### src/rtl/icache_assoc.sv
// icache_assoc: 1- or 2-way set-associative instruction cache with true-LRU
// replacement, flush, and a single outstanding line fill.
//   clk_i, rsn_i               clock, asynchronous active-low reset
//   req_i, addr_i              fetch request and byte address
//   flush_i                    invalidate all lines, abort an outstanding miss
//   data_o, hit_o, miss_o      combinational lookup result for addr_i
//   rqst_to_mem_o              one-cycle line-fill request pulse
//   addr_to_mem_o              line-aligned miss address, held while waiting
//   mem_data_ready_i           fill response valid
//   mem_data_i, mem_addr_i     fill line data and its address
module icache_assoc #(
  parameter int ADDR_W = 20,
  parameter int LINE_W = 128,
  parameter int WORD_W = 32,
  parameter int SETS   = 4,
  parameter int WAYS   = 2
) (
  input  logic              clk_i,
  input  logic              rsn_i,
  input  logic              req_i,
  input  logic [ADDR_W-1:0] addr_i,
  input  logic              flush_i,
  output logic [WORD_W-1:0] data_o,
  output logic              hit_o,
  output logic              miss_o,
  output logic              rqst_to_mem_o,
  output logic [ADDR_W-1:0] addr_to_mem_o,
  input  logic              mem_data_ready_i,
  input  logic [LINE_W-1:0] mem_data_i,
  input  logic [ADDR_W-1:0] mem_addr_i
);
  localparam int OFF_W  = $clog2(LINE_W / 8);
  localparam int IDX_W  = $clog2(SETS);
  localparam int TAG_W  = ADDR_W - OFF_W - IDX_W;
  localparam int BOFF_W = $clog2(WORD_W / 8);
  localparam int WSEL_W = OFF_W - BOFF_W;

  typedef enum logic {IDLE, WAIT} state_t;

  state_t             state_q;
  logic [SETS-1:0]    valid_q [WAYS];
  logic [SETS-1:0]    lru_q;
  logic [TAG_W-1:0]   tag_q   [WAYS][SETS];
  logic [LINE_W-1:0]  data_q  [WAYS][SETS];
  logic               victim_q;

  logic [IDX_W-1:0]   idx;
  logic [TAG_W-1:0]   tag;
  logic [LINE_W-1:0]  hit_line;
  logic               hit_way;
  logic               victim;
  logic [IDX_W-1:0]   fill_idx;
  logic [TAG_W-1:0]   fill_tag;
  logic               fill_hit;
  logic               fill_en;

  assign idx      = addr_i[OFF_W +: IDX_W];
  assign tag      = addr_i[ADDR_W-1 -: TAG_W];
  assign fill_idx = addr_to_mem_o[OFF_W +: IDX_W];
  assign fill_tag = addr_to_mem_o[ADDR_W-1 -: TAG_W];
  assign fill_hit = (state_q == WAIT) && mem_data_ready_i &&
                    (mem_addr_i[ADDR_W-1:OFF_W] == addr_to_mem_o[ADDR_W-1:OFF_W]);
  assign fill_en  = fill_hit && !flush_i;

  logic unused_ok;
  assign unused_ok = ^{mem_addr_i[OFF_W-1:0], addr_i[BOFF_W-1:0]};

  always_comb begin
    hit_o    = 1'b0;
    hit_way  = 1'b0;
    hit_line = '0;
    for (int unsigned w = 0; w < WAYS; w++) begin
      if (req_i && valid_q[w][idx] && (tag_q[w][idx] == tag)) begin
        hit_o    = 1'b1;
        hit_way  = w[0];
        hit_line = data_q[w][idx];
      end
    end
  end

  assign miss_o = req_i && !hit_o;

  generate
    if (WSEL_W > 0) begin : g_wsel
      logic [WSEL_W-1:0] word_sel;
      assign word_sel = addr_i[OFF_W-1:BOFF_W];
      assign data_o   = WORD_W'(hit_line >> (WORD_W * word_sel));
    end else begin : g_wsel_none
      assign data_o = hit_line[WORD_W-1:0];
    end

    if (WAYS == 2) begin : g_victim2
      // First invalid way wins (way 0 first); otherwise the LRU way.
      always_comb begin
        if (!valid_q[0][idx])      victim = 1'b0;
        else if (!valid_q[1][idx]) victim = 1'b1;
        else                       victim = lru_q[idx];
      end
    end else begin : g_victim1
      assign victim = 1'b0;
    end
  endgenerate

  always_ff @(posedge clk_i or negedge rsn_i) begin
    if (!rsn_i) begin
      state_q       <= IDLE;
      for (int unsigned w = 0; w < WAYS; w++) valid_q[w] <= '0;
      lru_q         <= '0;
      victim_q      <= 1'b0;
      rqst_to_mem_o <= 1'b0;
      addr_to_mem_o <= '0;
    end else if (flush_i) begin
      state_q       <= IDLE;
      for (int unsigned w = 0; w < WAYS; w++) valid_q[w] <= '0;
      lru_q         <= '0;
      rqst_to_mem_o <= 1'b0;
    end else begin
      rqst_to_mem_o <= 1'b0;
      case (state_q)
        IDLE: begin
          if (miss_o) begin
            state_q       <= WAIT;
            rqst_to_mem_o <= 1'b1;
            addr_to_mem_o <= {addr_i[ADDR_W-1:OFF_W], {OFF_W{1'b0}}};
            victim_q      <= victim;
          end else if (hit_o && (WAYS == 2)) begin
            lru_q[idx] <= ~hit_way;
          end
        end
        WAIT: begin
          if (fill_hit) begin
            valid_q[victim_q][fill_idx] <= 1'b1;
            if (WAYS == 2) lru_q[fill_idx] <= ~victim_q;
            state_q <= IDLE;
          end
        end
        default: state_q <= IDLE;
      endcase
    end
  end

  // Tag/data arrays carry no reset; only valid bits qualify their contents.
  always_ff @(posedge clk_i) begin
    if (fill_en) begin
      tag_q[victim_q][fill_idx]  <= fill_tag;
      data_q[victim_q][fill_idx] <= mem_data_i;
    end
  end

endmodule

### config.mk
export PLATFORM = ihp-sg13g2
export DESIGN_NAME = icache_assoc
export DESIGN_NICKNAME = d
export VERILOG_FILES = /design/src/rtl/icache_assoc.sv
export SDC_FILE = /design/constraint.sdc
export NUM_CORES = 1
export LEC_CHECK = 0
export BUFFER_PORTS_ARGS = -buffer_cell sg13g2_buf_2
export CAP_MARGIN = 20
export CORE_MARGIN = 18
export CORE_UTILIZATION = 55
export DETAILED_ROUTE_END_ITERATION = 8
export PLACE_DENSITY = 0.75
export SLEW_MARGIN = 25
export SYNTH_ARGS = -nofsm -noshare
export SYNTH_HDL_FRONTEND = slang
export SYNTH_SLANG_ARGS = --single-unit
### constraint.sdc
create_clock -name clk_i -period 3.4 [get_ports clk_i]
set_input_delay 0.68 -clock clk_i [delete_from_list [all_inputs] [get_ports clk_i]]
set_output_delay 0.68 -clock clk_i [all_outputs]
set_load 0.02 [all_outputs]
==> results.toml, run 1 <==
[drt]
metal4_wirelength_um = 1980
post_drt_wl_per_cell_um = 36.6
via_count = 31200
drc = 0
wl_um = 189000
maxUsedRoutingLayer = "Metal5"
metal3WireLength_um = 86300
drt_iter0_markers = 1331
drt-vias-per-instance = 6.03
postRouteAntennaNets = 0
detail_route.wirelength.metal2_um = 101000
drt_first_pass_iters = 4

[sta]
achievable-frequency_mhz = 285
transition_time_at_the_pin_with_the_least_slew_margin_ns = 0.471
post_route_skew_ns = 0.00862
layout_min_cycle_time_ns = 3.51
fanout_violations = 1
unrepaired_setup_endpoints_after_global_routing = "yes"
number_of_endpoints_failing_setup_at_the_final_stage = 21
setup_ws_final_ns = -0.108
max_slew_margin_pct = 81.2
min_period_over_period_pct = 103
timing_max_transition_violations_final = 0
hold-worst-slack_ns = 0.296
finalHoldViolations = 0
fin_setup_tns_ns = -0.672

[clock_tree]
cts_inserted_buffers = 195
post_cts_hold_buffer_count = 0
worst_skew_pair.late_latency_ns = 0.42
cts_tree = "done"
cts.root.buffer_cell = "sg13g2_buf_16"
clock_path_buffers = 4
cts_max_level = 5
cts.clk_slew.worst_paths_ns = 0.02
tritoncts_num_sinks = 1167

[power]
power-per-cell-area_nw_per_um2 = 274
power_leakage_nw = 4930
ir_worst_vdd_v = 0.00920

[worst_setup_path]
crit_fanout = 7
r2r_endpoint = "data_q[1][299]"
critical_path_required_ns = 2.72
critPathMostFrequentCell = "sg13g2_buf_2"
crit_family = "buffers and inverters"
timing.critical_path.buf_inv = 10
cpMaxStageDelayCell = "sg13g2_a221oi_1"
worst_r2r_path_depth = 10
critical_path_arrival_ns = 2.83
timing.critical_path.to_type = "primary output"
critPathLaunchType = "input pin"
delay_of_the_slowest_critical_path_stage_ns = 0.23
worstReg2RegStart = "addr_to_mem_o[6]"
crit_path_cell_trace = "buf_16, buf_2, mux4_1, xnor2_1, nand4_1, nor4_2, buf_2, buf_1, and3_2, buf_8, nor2_2, buf_4, buf_8, buf_8, a221oi_1, buf_2, a221oi_1, buf_2"
critical_path_class = "input pin to primary output"
reg2reg_slack_ns = 0.87

[cells_and_area]
nFillCells = 7801
post_route_cells_drive_above_1_share_pct = 14.2
area_growth_pct = 17.7
design.final.nets = 5334
layout.cells.non_filler = 5174
diodes = 0
fin_util_pct = 65.6

[grt]
gr-total-overflow = 0
vias_in_the_first_global_route = 34500
antenna_found_initial = 1
grt_start_max_net_pins = 17
globalRouteTotalUtil_pct = 11.0
grt_first_pass_wirelength_um = 278000

[synth]
post_synth.cell_area_avg_um2 = 29.5
ys.warnings.count = 1
yosys.area.top_type = "sg13g2_dfrbpq_1"
synth_top_area_share_pct = 55.8
synth-seq-cells = 1167
top_cell_types_by_occurrence_after_synthesis = "sg13g2_mux2_1, sg13g2_dfrbpq_1, sg13g2_mux4_1"
ys_top_cells_by_area = "sg13g2_dfrbpq_1, sg13g2_mux2_1, sg13g2_mux4_1"
post_synth_top_flop = "sg13g2_dfrbpq_1"
sequential_fraction_of_the_synthesis_area_pct = 55.8
synthCells = 3474
synth_cell_type_count = 34
post_synthesis_instance_area_um2 = 103000
yosysMostFrequentCell = "sg13g2_mux2_1"

[die]
fp-row-count = 113
die-area_um2 = 219000
tap_cells = 0
core-area_um2 = 184000
die-width_um = 468
die_h_um = 468
initial_core_util_pct = 55.7
pin_count = 228

[outcome]
outcome = "complete, but fails checks"
violations = "fanout limit, setup timing"

[placement]
dp_hpwl_um = 144000
dp.cells = 4940
io_buffer_count = 217
gp_congestion = 0.481

[min_path]
worst_hold_path.num_cells = 2
timing.hold.worst_endpoint = "valid_q[4]"
timing.hold.worst.class = "flop to flop"
hold_path.startpoint = "valid_q[4]"

[job]
drv.max_cap_violation_count = 0
[cell families (layout without fill, tap and decap cells)]
group | Yosys count | count (layout) | share of synthesized area (%)
other | 2 | 1140 | 0.0142
xor gates and xnor gates | 46 | 46 | 0.651
buffers and inverters | 428 | 990 | 8.12
DFF | 1167 | 1167 | 55.8
and+or+nand+nor | 168 | 168 | 1.50
AOI/OAI and AO/OA | 154 | 154 | 1.75
muxes | 1509 | 1509 | 32.2
[per-stage QoR]
stage / worst slack [ns] / total power [mW] / instance area, um^2
after global placement: -0.526 / 19.9 / 110000
after CTS: -0.197 / 33.1 / 120000
after floorplan: 0.459 / 19.7 / 111000
final: -0.108 / 33.1 / 121000
after global routing: -0.222 / 33.7 / 121000
after detailed placement: -0.542 / 19.9 / 110000
[worst register-to-register path: stages, from the launching register on]
cell	delay (ns)
sg13g2_dfrbpq_1	0.21
sg13g2_xor2_1	0.13
sg13g2_nor4_2	0.16
sg13g2_nand4_1	0.16
sg13g2_nor4_2	0.38
sg13g2_nor2b_2	0.21
sg13g2_and2_1	0.13
sg13g2_and2_1	0.42
sg13g2_buf_8	0.21
sg13g2_buf_2	0.19
sg13g2_mux2_1	0.21
[sequential cells by signal, indices dropped and copies added (netlist names)]
signal and count:
valid_q 8, tag_q 112, state_q 1, addr_to_mem_o 16
data_q 1024, rqst_to_mem_o 1, victim_q 1, lru_q 4
[worst max path at each step]
stage,startpoint,endpoint,slack [ns],cells past startpoint
final,addr_i[4],data_o[8],-0.11,18
after CTS,addr_i[5],data_o[28],-0.20,14
after detailed placement,addr_i[5],data_o[28],-0.54,13
after global placement,addr_i[4],data_o[28],-0.53,14
after floorplan,addr_i[5],data_o[23],0.46,12
after global routing,addr_i[5],data_o[0],-0.22,17
[area by class of cell]
type / instances / area (um^2) / area share, %
flip-flops and latches: 1167 / 57200 / 47.4
multi-input cells: 1877 / 37200 / 30.8
clock buffers: 209 / 9480 / 7.85
repair buffers: 765 / 8530 / 7.06
tie cells: 1140 / 8270 / 6.85
inverters: 15 / 81.6 / 0.0676
clock inverters: 1 / 5.44 / 0.00451
[layer usage]
| layer | track usage (%) | vias to the layer above |
|---|---|---|
| Metal1 | - | 16300 |
| Metal2 | 26.3 | 14600 |
| Metal3 | 18.4 | 329 |
| Metal4 | 0.0247 | 2 |
| Metal5 | 0.0435 | - |
[placed cells by master (no fill, tap or decap), drive strengths merged, types with 2 or more instances in the layout]
cell type / count
nor4: 7
mux2: 1227
and2: 41
and3: 2
xor2: 21
dfrbpq: 1167
nor2: 6
nor2b: 39
nand4: 6
or2: 9
buf: 974
nand3: 2
inv: 16
a221oi: 73
xnor2: 25
nand2: 45
nand2b: 8
a21oi: 37
mux4: 282
tielo: 4
tiehi: 1136
o21ai: 43
[power breakdown]
group	internal, mW	switching (mW)	total (mW)
Sequential	18.7	0.0369	18.7
Combinational	0.535	0.595	1.13
Clock	8.94	4.29	13.2
[what timing repair did]
item                       CTS  global route
resized for setup          104            51
setup buffers               19            12
setup endpoints to repair   32            32
pin swaps                   37            30
(Power assumes the default switching activity.)
==> run 2, diff against run 1 <==
--- a/config.mk
+++ b/config.mk
@@ -11,7 +11,7 @@
 export CORE_UTILIZATION = 55
 export DETAILED_ROUTE_END_ITERATION = 8
 export PLACE_DENSITY = 0.75
-export SLEW_MARGIN = 25
+export SLEW_MARGIN = 10
 export SYNTH_ARGS = -nofsm -noshare
 export SYNTH_HDL_FRONTEND = slang
 export SYNTH_SLANG_ARGS = --single-unit
==> constraint.sdc (replaced) <==
create_clock -name clk_i -period 4.4 [get_ports clk_i]
set_input_delay 0.88 -clock clk_i [delete_from_list [all_inputs] [get_ports clk_i]]
set_output_delay 0.88 -clock clk_i [all_outputs]
set_load 0.02 [all_outputs]
==> results.toml, run 2 (same netlist as run 1, synthesis figures left out) <==
[grt]
grt_start_max_net_pins = 17
grt_first_pass_wirelength_um = 275000
antenna_found_initial = 0
globalRouteTotalUtil_pct = 10.9
vias_in_the_first_global_route = 34200
gr-total-overflow = 0

[worst_setup_path]
timing.critical_path.buf_inv = 6
cpMaxStageDelayCell = "sg13g2_a221oi_1"
crit_fanout = 8
critical_path_class = "input pin to primary output"
crit_family = "buffers and inverters"
timing.critical_path.to_type = "primary output"
critPathMostFrequentCell = "sg13g2_buf_2"
critical_path_required_ns = 3.52
delay_of_the_slowest_critical_path_stage_ns = 0.40
crit_path_cell_trace = "buf_2, buf_2, buf_2, mux4_1, xor2_1, nor4_2, nand3_1, buf_4, buf_2, mux2_1, nand2_1, a221oi_1, buf_2"
critPathLaunchType = "input pin"
reg2reg_slack_ns = 1.60
critical_path_arrival_ns = 3.36

[placement]
gp_congestion = 0.486
io_buffer_count = 217
dp_hpwl_um = 143000
placement.setup.worst_slack_ns = -0.0570
post_dp_cell_area_um2 = 108000

[sta]
unrepaired_setup_endpoints_after_global_routing = "no"
setup_ws_final_ns = 0.160
post_route_skew_ns = 0.00953
fanout_violations = 1
hold-worst-slack_ns = 0.307
timing_max_transition_violations_final = 0
number_of_endpoints_failing_setup_at_the_final_stage = 0
min_period_over_period_pct = 96.4
finalHoldViolations = 0
layout_min_cycle_time_ns = 4.24
achievable-frequency_mhz = 236
transition_time_at_the_pin_with_the_least_slew_margin_ns = 0.480
fin_setup_tns_ns = 0
max_slew_margin_pct = 80.9

[clock_tree]
post_cts_hold_buffer_count = 0
cts_tree = "done"
clock_path_buffers = 4
tritoncts_num_sinks = 1167
cts_max_level = 5
cts.clk_slew.worst_paths_ns = 0.02
worst_skew_pair.late_latency_ns = 0.42
cts_inserted_buffers = 195
cts.root.buffer_cell = "sg13g2_buf_16"

[cells_and_area]
area_growth_pct = 14.7
multiInputGateArea_um2 = 37000
final_cell_mix = "sg13g2_mux2_1, sg13g2_dfrbpq_1, sg13g2_tiehi"
nFillCells = 8032
reg.largest.list = "data_q (1024), tag_q (112), addr_to_mem_o (16)"
largest_reg_flops = 1024
final_cell_area_um2 = 118000
post_route_cells_drive_above_1_share_pct = 10.4
seqCellArea_um2 = 57200
regMostFlops = "data_q"
mostFrequentLayoutCell = "sg13g2_mux2_1"
design.final.nets = 5222
diodes = 0
fin_util_pct = 63.9

[power]
power-per-cell-area_nw_per_um2 = 217
power_leakage_nw = 5040
ir_worst_vdd_v = 0.00506

[outcome]
outcome = "complete, but fails checks"
violations = "fanout limit"

[drt]
postRouteAntennaNets = 0
drt_iter0_markers = 1472
wl_um = 189000
drt_first_pass_iters = 4
drc = 0
post_drt_wl_per_cell_um = 37.3
via_count = 31000
drt-vias-per-instance = 6.12

[die]
die-width_um = 468
die-area_um2 = 219000
initial_core_util_pct = 55.7
die_h_um = 468
fp-row-count = 113
core-area_um2 = 184000
pin_count = 228
tap_cells = 0

[job]
drv.max_cap_violation_count = 0

[min_path]
timing.hold.worst.class = "flop to flop"
==> run 2: cell types whose count changed in the layout (fill, tap and decap cells not counted), sizes merged <==
| cell | before | now |
|---|---|---|
| buf | 974 | 862 |
==> run 2: layout make-up <==
| type | count | share of cell area (%) |
|---|---|---|
| Tie cell | 1140 | 7.04 |
| Clock buffer | 209 | 8.06 |
| Inverter | 15 | 0.0694 |
| Clock inverter | 1 | 0.00463 |
| Timing Repair Buffer | 653 | 4.72 |
| Sequential cell | 1167 | 48.6 |
| Multi-Input combinational cell | 1877 | 31.5 |
==> run 2: routing by layer <==
metal | track usage [%] | wire length, um | vias up
Metal1 | - | - | 16000
Metal2 | 26.3 | 99700 | 14500
Metal3 | 18.1 | 85700 | 393
Metal4 | 0.139 | 3250 | 0
Metal5 | 0 | 0 | -
==> run 2: through the flow <==
stage	instances	power, mW
3_5_place_dp	4851	15.4
5_1_grt	5062	26.0
6_report	5062	25.5
3_3_place_gp	4851	15.4
2_1_floorplan	4612	15.2
4_1_cts	5061	25.5
==> run 2: where the power goes <==
| group | switching [mW] | internal, mW | total [mW] |
|---|---|---|---|
| combinational | 0.452 | 0.389 | 0.842 |
| sequential | 0.0289 | 14.4 | 14.4 |
| clock | 3.30 | 6.91 | 10.2 |
==> run 2: worst reg2reg max path: stages, from the launching register on <==
cell and delay [ns]:
sg13g2_dfrbpq_1 0.21, sg13g2_xor2_1 0.13, sg13g2_nor4_2 0.15, sg13g2_nand4_1 0.16, sg13g2_nor4_2 0.39, sg13g2_nor2b_2 0.22
sg13g2_and2_1 0.14, sg13g2_and2_1 0.36, sg13g2_buf_1 0.36, sg13g2_buf_1 0.32, sg13g2_mux2_1 0.23
==> run 2: final timing paths <==
check                                  from                to  cells past startpoint
max                               addr_i[4]         data_o[4]                     13
min                              valid_q[7]        valid_q[7]                      2
max reg2reg                addr_to_mem_o[6]    data_q[1][489]                     10
min reg2reg                      valid_q[7]        valid_q[7]                      2
max in group asynchronous             rsn_i        valid_q[4]                      4
min in group asynchronous             rsn_i  addr_to_mem_o[7]                      1
==> run 2: what timing repair did <==
item / 4_1_cts / 5_1_grt
setup buffers: 0 / 1
pin swaps: 0 / 2
endpoints found under the hold margin: 0 / 0
resized for setup: 1 / 12
setup endpoints to repair: 5 / 29
==> run 3, diff against run 2 <==
--- a/config.mk
+++ b/config.mk
@@ -8,9 +8,8 @@
 export BUFFER_PORTS_ARGS = -buffer_cell sg13g2_buf_2
 export CAP_MARGIN = 20
 export CORE_MARGIN = 18
-export CORE_UTILIZATION = 55
+export CORE_UTILIZATION = 25
 export DETAILED_ROUTE_END_ITERATION = 8
-export PLACE_DENSITY = 0.75
 export SLEW_MARGIN = 10
 export SYNTH_ARGS = -nofsm -noshare
 export SYNTH_HDL_FRONTEND = slang
==> results.toml, run 3 (same netlist as run 1, synthesis figures left out) <==
[outcome]
outcome = "complete, but fails checks"
violations = "fanout limit"

[worst_setup_path]
critical_path_required_ns = 3.52
cpMaxStageDelayCell = "sg13g2_buf_1"
delay_of_the_slowest_critical_path_stage_ns = 0.41
critPathLaunchType = "input pin"
crit_family = "buffers and inverters"
crit_fanout = 8
crit_path_cell_trace = "buf_2, buf_8, buf_4, buf_2, buf_2, buf_1, mux4_1, nor2b_1, a221oi_1, a221oi_1, buf_1, buf_2"
critical_path_arrival_ns = 3.30
timing.critical_path.to_type = "primary output"
critPathMostFrequentCell = "sg13g2_buf_2"
timing.critical_path.buf_inv = 8
critical_path_class = "input pin to primary output"

[cells_and_area]
design.final.nets = 5268
final_cell_mix = "sg13g2_mux2_1, sg13g2_dfrbpq_1, sg13g2_tiehi"
final_cell_area_um2 = 118000
post_route_cells_drive_above_1_share_pct = 12.5
mostFrequentLayoutCell = "sg13g2_mux2_1"
largest_reg_flops = 1024
nFillCells = 26000
reg.largest.list = "data_q (1024), tag_q (112), addr_to_mem_o (16)"
regMostFlops = "data_q"
area_growth_pct = 15.5

[sta]
min_period_over_period_pct = 95.1
timing_max_transition_violations_final = 0
achievable-frequency_mhz = 239
fanout_violations = 1
finalHoldViolations = 0
post_route_skew_ns = 0.0185
max_slew_margin_pct = 77.8
number_of_endpoints_failing_setup_at_the_final_stage = 0
hold-worst-slack_ns = 0.309
setup_ws_final_ns = 0.215
unrepaired_setup_endpoints_after_global_routing = "no"
layout_min_cycle_time_ns = 4.18
transition_time_at_the_pin_with_the_least_slew_margin_ns = 0.556

[die]
tap_cells = 0
pin_count = 228
die-width_um = 676
core-area_um2 = 409000
die-area_um2 = 457000
die_h_um = 676
fp-row-count = 169
initial_core_util_pct = 25.1

[drt]
drt-vias-per-instance = 6.05
drc = 0
drt_first_pass_iters = 5
metal3WireLength_um = 103000
post_drt_wl_per_cell_um = 42.3
detail_route.wirelength.metal2_um = 111000
postRouteAntennaNets = 0
metal4_wirelength_um = 2400
drt_iter0_markers = 1151
via_count = 30900
wl_um = 216000

[grt]
grt_first_pass_wirelength_um = 307000
grt_busiest_layer = "Metal2"
antenna_found_initial = 33
groute.layer.metal2.usage_pct = 13.7
gr-total-overflow = 0
grt_start_max_net_pins = 17
use_metal3_pct = 10.4
globalRouteTotalUtil_pct = 5.97
vias_in_the_first_global_route = 34700
use_metal4_pct = 0.0294

[clock_tree]
worst_skew_pair.late_latency_ns = 0.43
post_cts_hold_buffer_count = 0
cts.root.buffer_cell = "sg13g2_buf_16"
cts.clk_slew.worst_paths_ns = 0.02
cts_tree = "done"
cts_max_level = 5
cts_post_setup_buffers_inserted = 0
clock_path_buffers = 4
tritoncts_num_sinks = 1167
cts_inserted_buffers = 195

[power]
ir_worst_vdd_v = 0.00421
power-per-cell-area_nw_per_um2 = 216
power_leakage_nw = 18900

[placement]
io_buffer_count = 217
gp_congestion = 0.478
post_dp_cell_area_um2 = 109000
dp_hpwl_um = 169000
placement.setup.worst_slack_ns = -0.0974

[min_path]
timing.hold.worst.class = "flop to flop"

[job]
drv.max_cap_violation_count = 0
run 3: layer usage:
layer | vias up | part of all wire, %
Metal5 | - | 0.11
Metal4 | 32 | 1.1
Metal3 | 330 | 47
Metal2 | 14400 | 51
Metal1 | 16100 | -
run 3: final cells by class:
type | instances | area, um^2 | area share, %
clock inverter | 1 | 5.44 | 0.00460
antenna | 1 | 5.44 | 0.00460
timing repair buffer | 699 | 6360 | 5.37
tie | 1140 | 8270 | 6.99
multi-input combinational | 1877 | 37000 | 31.3
inverter | 15 | 81.6 | 0.0690
sequential | 1167 | 57200 | 48.3
clock buffer | 209 | 9480 | 8.01
run 3: tightest hold or removal path, stage by stage, from the launching register on:
cell and delay [ns]:
sg13g2_dfrbpq_1 0.17, sg13g2_inv_1 0.04, sg13g2_o21ai_1 0.06
run 3: stage by stage:
stage,TNS (ns),instances,utilization [%],power (mW)
3_3_place_gp,-0.0720,4898,26.6,15.4
3_5_place_dp,-0.426,4898,26.6,15.4
2_1_floorplan,0,4612,-,15.2
4_1_cts,0,5108,29.0,25.7
5_1_grt,0,5109,29.0,26.2
6_report,0,5109,29.0,25.6
run 3: worst paths after layout:
path	start	end	slack, ns	depth (start not counted)
worst max-delay path	addr_i[4]	data_o[19]	0.22	12
worst min-delay path	valid_q[4]	valid_q[4]	0.31	2
worst max register to register	addr_to_mem_o[5]	data_q[1][138]	1.49	11
worst min register to register	valid_q[4]	valid_q[4]	0.31	2
max in group asynchronous	rsn_i	addr_to_mem_o[17]	3.12	3
min in group asynchronous	rsn_i	addr_to_mem_o[7]	0.64	1
run 3: what timing repair did:
item,4_1_cts,5_1_grt
gates resized for setup,2,16
gates cloned,0,0
endpoints found under the hold margin,0,0
setup endpoints to repair,11,24
pin swaps,1,4
run 3: power by group:
group	total, mW	internal, mW	switching [mW]
clock	10.3	6.91	3.38
combinational	0.867	0.392	0.474
sequential	14.4	14.4	0.0323
total	25.6	21.7	3.89
